===== src/rtl/cache_flush_sequencer.sv =====
// cache_flush_sequencer: flush-manager side of the cache flush handshake.
// Accepts one core flush request, flushes the DCache (writeback) and then the
// ICache (invalidate), then pulses flushComplete to the core and both caches.
// A per-phase watchdog forces completion and raises a sticky error flag.
// Optional macro RSD_CACHE_FLUSH_PARALLEL_EN issues both cache requests at once
// and waits for both completes in a single PAR_WAIT phase.
module cache_flush_sequencer #(
    parameter int TIMEOUT_CYCLES = 4096,
    parameter int PERF_CNT_WIDTH = 32
) (
    input  logic                      clk,
    input  logic                      rst,
    input  logic                      flushReq,
    output logic                      flushBusy,
    output logic                      icFlushReq,
    input  logic                      icFlushReqAck,
    input  logic                      icFlushComplete,
    output logic                      dcFlushReq,
    input  logic                      dcFlushReqAck,
    input  logic                      dcFlushComplete,
    output logic                      flushComplete,
    output logic                      flushTimeout,
    output logic [PERF_CNT_WIDTH-1:0] flushCount
);

    // Watchdog counter only needs to reach TIMEOUT_CYCLES; keep at least one bit.
    localparam int WD_W = (TIMEOUT_CYCLES > 0) ? $clog2(TIMEOUT_CYCLES + 1) : 1;
    localparam bit WD_EN = (TIMEOUT_CYCLES > 0);
    // The hit fires in the last allowed cycle so the request is visible for
    // exactly TIMEOUT_CYCLES cycles before DONE.
    localparam logic [WD_W-1:0] WD_LAST = WD_EN ? WD_W'(TIMEOUT_CYCLES - 1) : '0;

`ifdef RSD_CACHE_FLUSH_PARALLEL_EN
    typedef enum logic [1:0] {IDLE, PAR_WAIT, DONE} state_t;
`else
    typedef enum logic [2:0] {IDLE, DC_REQ, DC_WAIT, IC_REQ, IC_WAIT, DONE} state_t;
`endif

    state_t                    r_state;
    state_t                    w_next;
    logic [WD_W-1:0]           r_wdog;
    logic                      r_timeout;
    logic [PERF_CNT_WIDTH-1:0] r_count;
    logic                      w_inPhase;
    logic                      w_wdogHit;
    logic                      w_phaseEntry;

`ifdef RSD_CACHE_FLUSH_PARALLEL_EN
    logic r_dcReq;
    logic r_icReq;
    logic r_dcDone;
    logic r_icDone;
    logic w_dcDoneNow;
    logic w_icDoneNow;

    assign w_inPhase    = (r_state == PAR_WAIT);
    assign w_phaseEntry = (r_state == IDLE) && (w_next == PAR_WAIT);
    // A complete arriving this cycle counts together with an earlier latched one.
    assign w_dcDoneNow  = r_dcDone | dcFlushComplete;
    assign w_icDoneNow  = r_icDone | icFlushComplete;
`else
    assign w_inPhase    = (r_state == DC_REQ) || (r_state == DC_WAIT) ||
                          (r_state == IC_REQ) || (r_state == IC_WAIT);
    assign w_phaseEntry = (w_next != r_state) &&
                          ((w_next == DC_REQ) || (w_next == IC_REQ));
`endif

    assign w_wdogHit = WD_EN && w_inPhase && (r_wdog == WD_LAST);

    // State register.
    always_ff @(posedge clk or posedge rst) begin
        if (rst) r_state <= IDLE;
        else     r_state <= w_next;
    end

    // Next-state decode; the watchdog takes priority over any handshake input.
    always_comb begin
        w_next = r_state;
        case (r_state)
            IDLE: if (flushReq) begin
`ifdef RSD_CACHE_FLUSH_PARALLEL_EN
                w_next = PAR_WAIT;
`else
                w_next = DC_REQ;
`endif
            end
`ifdef RSD_CACHE_FLUSH_PARALLEL_EN
            PAR_WAIT: begin
                if (w_wdogHit || (w_dcDoneNow && w_icDoneNow)) w_next = DONE;
            end
`else
            DC_REQ: begin
                if (w_wdogHit)          w_next = DONE;
                else if (dcFlushReqAck) w_next = dcFlushComplete ? IC_REQ : DC_WAIT;
            end
            DC_WAIT: begin
                if (w_wdogHit)            w_next = DONE;
                else if (dcFlushComplete) w_next = IC_REQ;
            end
            IC_REQ: begin
                if (w_wdogHit)          w_next = DONE;
                else if (icFlushReqAck) w_next = icFlushComplete ? DONE : IC_WAIT;
            end
            IC_WAIT: begin
                if (w_wdogHit || icFlushComplete) w_next = DONE;
            end
`endif
            DONE:    w_next = IDLE;
            default: w_next = IDLE;
        endcase
    end

    // Moore output decode from state and registered flags only.
    always_comb begin
        flushBusy     = (r_state != IDLE);
        flushComplete = (r_state == DONE);
        flushTimeout  = r_timeout;
        flushCount    = r_count;
`ifdef RSD_CACHE_FLUSH_PARALLEL_EN
        dcFlushReq    = r_dcReq;
        icFlushReq    = r_icReq;
`else
        dcFlushReq    = (r_state == DC_REQ);
        icFlushReq    = (r_state == IC_REQ);
`endif
    end

    // Per-phase watchdog: restart on phase entry, count while waiting on a cache.
    always_ff @(posedge clk or posedge rst) begin
        if (rst)               r_wdog <= '0;
        else if (w_phaseEntry) r_wdog <= '0;
        else if (w_inPhase)    r_wdog <= r_wdog + WD_W'(1);
    end

    // Sticky timeout flag, cleared only by reset.
    always_ff @(posedge clk or posedge rst) begin
        if (rst)            r_timeout <= 1'b0;
        else if (w_wdogHit) r_timeout <= 1'b1;
    end

    // Completed-flush counter, wraps naturally.
    always_ff @(posedge clk or posedge rst) begin
        if (rst)                  r_count <= '0;
        else if (r_state == DONE) r_count <= r_count + PERF_CNT_WIDTH'(1);
    end

`ifdef RSD_CACHE_FLUSH_PARALLEL_EN
    // Both requests rise on acceptance; each falls after its own ack or on phase exit.
    always_ff @(posedge clk or posedge rst) begin
        if (rst) begin
            r_dcReq <= 1'b0;
            r_icReq <= 1'b0;
        end else if (w_phaseEntry) begin
            r_dcReq <= 1'b1;
            r_icReq <= 1'b1;
        end else if (w_next != PAR_WAIT) begin
            r_dcReq <= 1'b0;
            r_icReq <= 1'b0;
        end else begin
            if (dcFlushReqAck) r_dcReq <= 1'b0;
            if (icFlushReqAck) r_icReq <= 1'b0;
        end
    end

    // Done flags latch each cache's complete during PAR_WAIT and clear in DONE.
    always_ff @(posedge clk or posedge rst) begin
        if (rst) begin
            r_dcDone <= 1'b0;
            r_icDone <= 1'b0;
        end else if (r_state == DONE) begin
            r_dcDone <= 1'b0;
            r_icDone <= 1'b0;
        end else if (w_inPhase) begin
            if (dcFlushComplete) r_dcDone <= 1'b1;
            if (icFlushComplete) r_icDone <= 1'b1;
        end
    end
`endif

endmodule

===== config.mk =====
export PLATFORM = asap7
export DESIGN_NAME = cache_flush_sequencer
export DESIGN_NICKNAME = d
export VERILOG_FILES = /design/src/rtl/cache_flush_sequencer.sv
export SDC_FILE = /design/constraint.sdc
export NUM_CORES = 1
export LEC_CHECK = 0
export BUFFER_PORTS_ARGS = -buffer_cell BUFx2_ASAP7_75t_R
export CORE_MARGIN = 2
export CORE_UTILIZATION = 60
export CORNER = TC
export DETAILED_ROUTE_END_ITERATION = 8
export PLACE_DENSITY = 0.87
export SKIP_CTS_REPAIR_TIMING = 1
export SLEW_MARGIN = 10
export SYNTH_ARGS = -nofsm -noshare
export SYNTH_HDL_FRONTEND = slang
export SYNTH_SLANG_ARGS = --single-unit

===== constraint.sdc =====
# times in ps, capacitances in fF
create_clock -name clk -period 1020 [get_ports clk]
set_input_delay 153 -clock clk [delete_from_list [all_inputs] [get_ports clk]]
set_output_delay 153 -clock clk [all_outputs]
set_load 0.5 [all_outputs]

==> impl_metrics.py, run 1 <==
metrics = {
    "run_status": {
        "outcome": "completed",
    },
    "floorplan": {
        "rows": 29,
        "fp.dieH_um": 12.2,
        "io_pins": 44,
        "die_area_um2": 150,
        "core_area_um2": 63.8,
        "initial_core_util_pct": 63.8,
        "die_w_um": 12.2,
    },
    "pwr": {
        "peakVddDrop_v": 0.00126,
        "p_int_mw": 0.0835,
        "power_density_mw_per_mm2": 3070,
        "comb_power_share_pct": 44.1,
        "switching_share_pct": 42.8,
        "clock_power_share_pct": 21.6,
        "seqPwrFrac_pct": 34.3,
        "switchingPower_mw": 0.0625,
        "power_leakage_nw": 34.4,
    },
    "sta": {
        "period_share_pct": 40.4,
        "hold_viol_final": 0,
        "tightest_slew_ps": 207,
        "min_period_ps": 412,
        "fmax_ghz": 2.42,
        "setup_ws_ps": 608,
        "whs_ps": 53.6,
        "finalSetupViolations": 0,
        "slew-limit-headroom_pct": 35.4,
        "rsz0062_at_grt": "false",
        "tns_ps": 0,
        "slew_viol_final": 0,
        "finClkSkew_ps": 5.83,
    },
    "drt": {
        "wl_per_cell_um": 1.69,
        "viasPerCell": 6.61,
        "num_vias": 2672,
        "drt-total-wl_um": 684,
        "drtPass1Iterations": 3,
        "first_iter_violations": 54,
        "post-route-drc-count": 0,
        "ant_nets": 0,
    },
    "synth": {
        "synthTopCellsByCount": "49 x DFFASRHQNx1, 44 x INVx1, 26 x XNOR2x2",
        "synth.most_common_cell": "DFFASRHQNx1",
        "ys_types": 29,
        "synth_top_area_cell": "DFFASRHQNx1",
        "synth_top_area_share_pct": 45.6,
        "synth_compound_area_share_pct": 14.7,
        "synth-simple-area-share_pct": 18.5,
        "synthArstFlopShare_pct": 100,
        "synth_area_per_cell_um2": 0.157,
        "synth-seq-cells": 49,
        "synth_seq_area_share_pct": 45.6,
        "synth-xor-area-share_pct": 13.9,
        "synth_area_um2": 40.7,
        "ys.flop_type": "DFFASRHQNx1",
        "yosysWarnings": 1,
        "netlist_top_cells_area": "DFFASRHQNx1 46%, XNOR2x2 10%, OA31x2 7.0%, INVx1 4.7%, OR3x1 4.1%",
        "synthAdderAreaFrac_pct": 0,
        "postSynthCellCount": 259,
        "synth_comb_area_leader": "simple AND/OR/NAND/NOR gates",
    },
    "grt": {
        "grt_usage_pct": 5.63,
        "grt_overflow": 0,
        "grt_max_degree": 50,
        "grt_pass1_vias": 2425,
        "grt_pass1_wl_um": 1130,
    },
    "cts": {
        "clkSlewWorstSetupHoldPaths_ps": 45,
        "cts_tree": "built",
        "cts_htree_levels": 2,
        "cts_buffers": 5,
        "cts.path.max_buffers": 2,
        "root_buffer": "BUFx2",
        "clkSinkCount": 49,
        "clk_latency_ps": 58,
    },
    "place": {
        "place_worst_setup_slack_ps": 617,
        "place_congestion": 0.546,
        "hpwl_um": 524,
        "portBuffers": 43,
    },
    "flow_run": {
        "max_cap_violations": 0,
    },
    "worst_setup_path": {
        "startpoint": "r_state[1]$_DFF_PP0_",
        "crit_type": "reg2out",
        "crit_buf_inv": 3,
        "arrival_ps": 259,
        "cp-start-kind": "flop",
        "rr_startpoint": "r_state[1]$_DFF_PP0_",
        "cp_slowest_cell": "DFFASRHQNx1",
        "cpLargestDelayFamily": "flip-flops",
        "cp-end-kind": "output port",
        "cp_cell_sequence": "INVx2 > OR3x1 > INVx1 > BUFx2",
        "max_stage_delay_ps": 93,
        "path_max_fanout": 8,
        "cp.required_ps": 867,
    },
    "final_layout": {
        "antennaDiodeCount": 0,
        "area_delta_synth_final_pct": 16.7,
        "drive_gt1_share_pct": 35.0,
        "final_net_count": 352,
        "fill_cells": 321,
    },
    "worst_hold_path": {
        "hold_path_startpoint": "flushTimeout$_DFFE_PP0P_",
        "hp-class": "reg2reg",
    },
}
cell families (layout without fill, tap and decap cells):
group / after synthesis / in the layout
AND/OR/NAND/NOR: 78 / 78
buffers and inverters: 57 / 96
flip-flops: 49 / 49
AO/OA/AOI/OAI: 39 / 39
XOR/XNOR: 35 / 35
other: 1 / 49
worst paths after layout:
| check | to | slack [ps] | cells past startpoint |
|---|---|---|---|
| max in group asynchronous | r_wdog[8]$_DFFE_PP0P_ | 841 | 2 |
| min reg2reg | flushTimeout$_DFFE_PP0P_ | 54 | 1 |
| min in group asynchronous | flushCount[6]$_DFFE_PP0P_ | 137 | 2 |
| max reg2reg | flushCount[31]$_DFFE_PP0P_ | 625 | 5 |
| min | flushTimeout$_DFFE_PP0P_ | 54 | 1 |
| max | flushComplete | 608 | 4 |
power by group through the flow:
stage                     Sequential (mW)  Clock [mW]  Combinational (mW)
final                              0.0501      0.0315              0.0644
after global routing               0.0506      0.0333              0.0679
after CTS                          0.0500      0.0317              0.0646
after detailed placement           0.0515           0              0.0643
after global placement             0.0512           0              0.0633
after floorplan                    0.0465           0              0.0640
cell usage in the layout, fill, tap and decap left out, types with 2 or more instances in the layout:
master	synthesis	routed
DFFASRHQNx1	49	49
TIEHIx1	1	49
BUFx2	9	48
INVx1	44	43
XNOR2x2	26	26
OR3x1	19	19
OR5x1	14	14
OR4x1	14	14
OA31x2	13	13
AND2x2	11	11
OAI21x1	9	9
XOR2x2	7	7
OR2x2	5	5
OA21x2	5	5
NOR2x1	5	5
AOI21x1	4	4
AND3x1	4	4
NAND2x1	3	3
AO21x1	3	3
INVx2	1	2
AO22x1	2	2
AND4x1	2	2
XNOR2x1	2	2
stage by stage:
stage / cells / power (mW) / utilization [%] / area, µm²
2_1_floorplan: 307 / 0.110 / - / 42.8
3_3_place_gp: 396 / 0.115 / 73.1 / 46.7
3_5_place_dp: 396 / 0.116 / 73.1 / 46.7
4_1_cts: 404 / 0.146 / 74.5 / 47.5
5_1_grt: 404 / 0.152 / 74.5 / 47.5
6_report: 404 / 0.146 / 74.5 / 47.5
cell type report:
| class | instances | area [µm²] | share of cell area (%) |
|---|---|---|---|
| sequential | 49 | 18.6 | 39.1 |
| multi-input combinational | 152 | 19.2 | 40.3 |
| clock inverter | 1 | 0.102 | 0.215 |
| tap | 58 | 1.69 | 3.56 |
| timing repair buffer | 43 | 3.13 | 6.59 |
| tie | 49 | 2.14 | 4.51 |
| clock buffer | 7 | 0.744 | 1.56 |
| inverter | 45 | 2.00 | 4.20 |
flip-flops by register name, summed over array words and instances, names as in the netlist:
signal and cells:
flushCount 32, r_wdog 13, r_state 3, flushTimeout 1
layer usage:
| metal | GRT usage [%] | routed length [µm] |
|---|---|---|
| M4 | 2.68 | 77 |
| M3 | 11.8 | 351 |
| M5 | 1.28 | 18 |
| M2 | 11.6 | 236 |
| M7 | 0 | 0 |
| M6 | 0 | 0 |
Power figures use the tool's default switching activity.
==> run 2: changes to the inputs <==
--- a/config.mk
+++ b/config.mk
@@ -7,10 +7,10 @@
 export LEC_CHECK = 0
 export BUFFER_PORTS_ARGS = -buffer_cell BUFx2_ASAP7_75t_R
 export CORE_MARGIN = 2
-export CORE_UTILIZATION = 60
+export CORE_UTILIZATION = 52
 export CORNER = TC
 export DETAILED_ROUTE_END_ITERATION = 8
-export PLACE_DENSITY = 0.87
+export PLACE_DENSITY = 0.81
 export SKIP_CTS_REPAIR_TIMING = 1
 export SLEW_MARGIN = 10
 export SYNTH_ARGS = -nofsm -noshare
==> constraint.sdc (replaced) <==
# times in ps, capacitances in fF
create_clock -name clk -period 335 [get_ports clk]
set_input_delay 50.25 -clock clk [delete_from_list [all_inputs] [get_ports clk]]
set_output_delay 50.25 -clock clk [all_outputs]
set_load 0.5 [all_outputs]
==> run 2 against run 1 <==
Effect of this change:
- first-iteration DRC count is 26% higher
- global-route usage is 0.11 points lower
- via count increased by 5.3%
- final cell count is 7.2% higher
- largest power group unchanged
==> impl_metrics.py, run 2 (synthesis results as in run 1) <==
metrics = {
    "floorplan": {
        "die_w_um": 12.9,
        "initial_core_util_pct": 53.9,
        "rows": 32,
        "core_area_um2": 75.6,
        "die_area_um2": 165,
        "fp.dieH_um": 12.9,
        "io_pins": 44,
    },
    "sta": {
        "slew_viol_final": 0,
        "finalSetupViolations": 0,
        "min_period_ps": 328,
        "fmax_ghz": 3.05,
        "tightest_slew_ps": 220,
        "period_share_pct": 98.0,
        "finClkSkew_ps": 7.61,
        "tns_ps": 0,
        "hold_viol_final": 0,
        "slew-limit-headroom_pct": 31.3,
    },
    "drt": {
        "drt-total-wl_um": 747,
        "num_vias": 2813,
        "drtPass1Iterations": 3,
        "ant_nets": 0,
        "wl_per_cell_um": 1.73,
        "viasPerCell": 6.50,
        "post-route-drc-count": 0,
        "first_iter_violations": 68,
    },
    "worst_hold_path": {
        "hp-class": "in2async",
    },
    "cts": {
        "cts.path.max_buffers": 2,
        "cts_htree_levels": 2,
        "clkSlewWorstSetupHoldPaths_ps": 47,
        "cts_buffers": 5,
        "clkSinkCount": 49,
        "cts_tree": "built",
        "clk_latency_ps": 59,
        "root_buffer": "BUFx2",
    },
    "final_layout": {
        "antennaDiodeCount": 0,
        "drive_gt1_share_pct": 39.3,
        "layout_common_cells": "49 x DFFASRHQNx1, 49 x TIEHIx1, 48 x BUFx2",
        "final_net_count": 375,
        "final_util_pct": 65.8,
        "fill_cells": 400,
        "final_area_um2": 49.7,
        "largest_reg_flops": 32,
        "area_delta_synth_final_pct": 22.1,
    },
    "run_status": {
        "outcome": "completed",
    },
    "grt": {
        "grtUsagem3_pct": 11.7,
        "grt_overflow": 0,
        "grt_pass1_vias": 2621,
        "grt_use_m4_pct": 1.61,
        "grt_usage_pct": 5.52,
        "top_usage_layer": "M3",
        "grt_pass1_wl_um": 1220,
        "grt_max_degree": 50,
        "use_m2_pct": 11.3,
    },
    "worst_setup_path": {
        "cpLargestDelayFamily": "simple AND/OR/NAND/NOR gates",
        "reg2regPathDepth": 5,
        "rr_startpoint": "flushCount[1]$_DFFE_PP0P_",
        "max_stage_delay_ps": 76,
        "arrival_ps": 373,
        "timing.rr.end": "flushCount[28]$_DFFE_PP0P_",
        "crit_buf_inv": 0,
        "cp.required_ps": 380,
        "cp_slowest_cell": "OR5x2",
        "cpMostUsedCell": "OR5x1",
        "cp-start-kind": "flop",
        "crit_type": "reg2reg",
        "path_depth": 5,
        "rrSetupSlack_ps": 7,
        "cp_cell_sequence": "OR3x1 > OR5x1 > OR5x2 > OR5x1 > XNOR2x2",
        "cp-end-kind": "flop",
        "path_max_fanout": 12,
    },
    "pwr": {
        "peakVddDrop_v": 0.00335,
        "power_mw": 0.475,
        "power_density_mw_per_mm2": 9540,
        "power_leakage_nw": 38.3,
    },
    "flow_run": {
        "max_cap_violations": 0,
    },
    "place": {
        "dpl-instance-area_um2": 48.5,
        "portBuffers": 43,
        "place_congestion": 0.554,
        "hpwl_um": 565,
    },
}
## run 2: cell count changes in the layout (fill, tap and decap cells not counted)
cell,change
BUFx3,+23
OR5x2,+1
OR5x1,-1
## run 2: cell type report
cell class / count / area (µm²) / area share, %
Clock buffer: 7 / 0.744 / 1.49
Multi-Input combinational cell: 152 / 19.2 / 38.5
Timing Repair Buffer: 66 / 5.15 / 10.3
Tap cell: 64 / 1.87 / 3.75
Clock inverter: 1 / 0.102 / 0.205
Tie cell: 49 / 2.14 / 4.31
Inverter: 45 / 2.00 / 4.02
Sequential cell: 49 / 18.6 / 37.3
## run 2: per-stage QoR
stage | hold slack, ps | setup slack, ps | cells
6_report | 30.7 | 6.83 | 433
5_1_grt | 37.7 | -0.0622 | 433
4_1_cts | 36.9 | -3.71 | 429
3_5_place_dp | 57.4 | 2.91 | 421
3_3_place_gp | 55.9 | 6.90 | 421
2_1_floorplan | 53.9 | -2.78 | 307
## run 2: how the worst max path moves through the flow
stage	startpoint	endpoint	slack (ps)
CTS	flushCount[1]$_DFFE_PP0P_	flushCount[16]$_DFFE_PP0P_	-4
detailed placement	flushCount[1]$_DFFE_PP0P_	flushCount[16]$_DFFE_PP0P_	3
finish	flushCount[1]$_DFFE_PP0P_	flushCount[28]$_DFFE_PP0P_	7
global route	flushCount[1]$_DFFE_PP0P_	flushCount[31]$_DFFE_PP0P_	-0.06
floorplan	flushCount[1]$_DFFE_PP0P_	flushCount[22]$_DFFE_PP0P_	-3
global placement	flushCount[2]$_DFFE_PP0P_	flushCount[16]$_DFFE_PP0P_	7
## run 2: report_power, final
group | switching [mW] | internal (mW)
clock network | 0.0575 | 0.0398
logic | 0.129 | 0.110
registers | 0.0118 | 0.127
## run 2: per-layer routing
| layer | vias to the layer above | wire, µm |
|---|---|---|
| M1 | 1042 | - |
| M2 | 1594 | 264 |
| M3 | 141 | 390 |
| M4 | 36 | 59 |
| M5 | 0 | 33 |
| M6 | 0 | 0 |
| M7 | - | 0 |
==> run 3: changes to the inputs <==
--- a/config.mk
+++ b/config.mk
@@ -7,10 +7,11 @@
 export LEC_CHECK = 0
 export BUFFER_PORTS_ARGS = -buffer_cell BUFx2_ASAP7_75t_R
 export CORE_MARGIN = 2
-export CORE_UTILIZATION = 52
+export CORE_UTILIZATION = 54
 export CORNER = TC
+export CTS_BUF_LIST = BUFx4_ASAP7_75t_R BUFx8_ASAP7_75t_R
 export DETAILED_ROUTE_END_ITERATION = 8
-export PLACE_DENSITY = 0.81
+export PLACE_DENSITY = 0.83
 export SKIP_CTS_REPAIR_TIMING = 1
 export SLEW_MARGIN = 10
 export SYNTH_ARGS = -nofsm -noshare
==> run 3 against run 2 <==
Effect of this change:
- first-iteration DRC count rose by 25%
- total power fell by 2.0%
- combinational power fell by 3%
- setup slack worse by 0.18 ps
- final cell count fell by 0.92%
- clock skew decreased by 4.2 ps
- core utilization rose by 3.1 points
- clock power down 5.1%
- non-clock buffer count down 2
- via count decreased by 3.7%
- critical endpoint is now flushCount[16]$_DFFE_PP0P_
- largest cell class unchanged
==> impl_metrics.py, run 3 (synthesis results as in run 1) <==
metrics = {
    "cts": {
        "cts_buffers": 5,
        "clkSinkCount": 49,
        "clkSlewWorstSetupHoldPaths_ps": 25,
        "cts_tree": "built",
        "cts.path.max_buffers": 2,
        "root_buffer": "BUFx4",
        "clk_latency_ps": 57,
        "cts_htree_levels": 2,
    },
    "worst_setup_path": {
        "cp_slowest_cell": "DFFASRHQNx1",
        "cp_cell_sequence": "OR3x1 > OR5x1 > OR5x1 > BUFx6f > OR5x1 > XNOR2x2",
        "cpLargestDelayFamily": "simple AND/OR/NAND/NOR gates",
        "cp-end-kind": "flop",
        "crit_type": "reg2reg",
        "cp.required_ps": 377,
        "arrival_ps": 370,
        "cp-start-kind": "flop",
        "cpMostUsedCell": "OR5x1",
        "path_max_fanout": 15,
        "max_stage_delay_ps": 66,
        "crit_buf_inv": 1,
    },
    "grt": {
        "grt_overflow": 0,
        "grt_pass1_vias": 2515,
        "grt_usage_pct": 5.47,
        "grt_pass1_wl_um": 1190,
        "grt_max_degree": 50,
    },
    "drt": {
        "ant_nets": 0,
        "drtPass1Iterations": 3,
        "drt-total-wl_um": 721,
        "num_vias": 2708,
        "viasPerCell": 6.31,
        "first_iter_violations": 85,
        "wl_per_cell_um": 1.68,
        "post-route-drc-count": 0,
    },
    "final_layout": {
        "layout_common_cells": "49 x DFFASRHQNx1, 49 x TIEHIx1, 43 x INVx1, 43 x BUFx2, 26 x XNOR2x2",
        "final_net_count": 373,
        "fin_cells": 429,
        "antennaDiodeCount": 0,
        "final_area_um2": 49.5,
        "area_delta_synth_final_pct": 21.5,
        "drive_gt1_share_pct": 38.7,
        "largest_reg_flops": 32,
    },
    "floorplan": {
        "initial_core_util_pct": 56.7,
        "die_w_um": 12.7,
        "core_area_um2": 71.9,
        "io_pins": 44,
        "fp.dieH_um": 12.7,
        "rows": 31,
        "die_area_um2": 161,
    },
    "place": {
        "portBuffers": 43,
        "dpl.cell_count": 416,
        "hpwl_um": 560,
        "place_worst_setup_slack_ps": 11.4,
        "dpl-instance-area_um2": 48.3,
        "place_congestion": 0.561,
    },
    "pwr": {
        "peakVddDrop_v": 0.00331,
        "power_leakage_nw": 38.1,
        "power_density_mw_per_mm2": 9390,
    },
    "sta": {
        "slew-limit-headroom_pct": 33.3,
        "setup_ws_ps": 6.65,
        "slew_viol_final": 0,
        "period_share_pct": 98.0,
        "hold_viol_final": 0,
        "finalSetupViolations": 0,
        "min_period_ps": 328,
        "fmax_ghz": 3.05,
        "finClkSkew_ps": 3.43,
        "tns_ps": 0,
        "tightest_slew_ps": 214,
    },
    "flow_run": {
        "max_cap_violations": 0,
    },
    "worst_hold_path": {
        "hp-class": "in2async",
    },
    "run_status": {
        "outcome": "completed",
    },
}
==> run 3: cell count changes in the layout (fill, tap and decap cells not counted), sizes merged <==
cell | before | now
BUF | 73 | 71
==> run 3: path summary, 6_finish.rpt <==
kind                            cells after the start                         end                      start  slack [ps]
worst max-delay path                                6  flushCount[16]$_DFFE_PP0P_  flushCount[1]$_DFFE_PP0P_           7
worst min-delay path                                2   flushCount[1]$_DFFE_PP0P_                        rst          35
worst max register to register                      6  flushCount[16]$_DFFE_PP0P_  flushCount[1]$_DFFE_PP0P_           7
worst min register to register                      1    flushTimeout$_DFFE_PP0P_   flushTimeout$_DFFE_PP0P_          55
max in group asynchronous                           2       r_wdog[6]$_DFFE_PP0P_                        rst         253
min in group clk                                    4        r_state[1]$_DFF_PP0_              icFlushReqAck          45
==> run 3: stage by stage <==
step                power (mW)  hold WS, ps  util [%]
floorplan                0.336         53.9         -
global placement         0.373         55.6      67.2
detailed placement       0.376         55.7      67.2
CTS                      0.467         40.5      68.3
global route             0.483         40.1      68.9
finish                   0.465         35.0      68.9
==> run 3: power by group <==
group | internal (mW) | switching (mW) | leakage, nW | total, mW
combinational | 0.106 | 0.127 | 30.1 | 0.233
sequential | 0.127 | 0.0121 | 7.08 | 0.139
clock | 0.0391 | 0.0532 | 0.938 | 0.0923
==> run 3: cell type report <==
cell class / instances / area, µm²
Timing Repair Buffer: 64 / 5.03
Clock inverter: 1 / 0.0875
Multi-Input combinational cell: 152 / 19.2
Tie cell: 49 / 2.14
Clock buffer: 7 / 0.714
Sequential cell: 49 / 18.6
Inverter: 45 / 2.00
Fill cell: 361 / 22.4
Tap cell: 62 / 1.81
==> run 3: metal layers <==
layer / share of wire, % / vias up / wire [µm] / global-route usage, %
M1: - / 1036 / - / -
M2: 34 / 1492 / 244 / 11.1
M3: 54 / 146 / 391 / 12.0
M4: 8.0 / 34 / 58 / 1.63
M5: 3.5 / 0 / 25 / 1.63
M6: 0 / 0 / 0 / 0
M7: 0 / - / 0 / 0
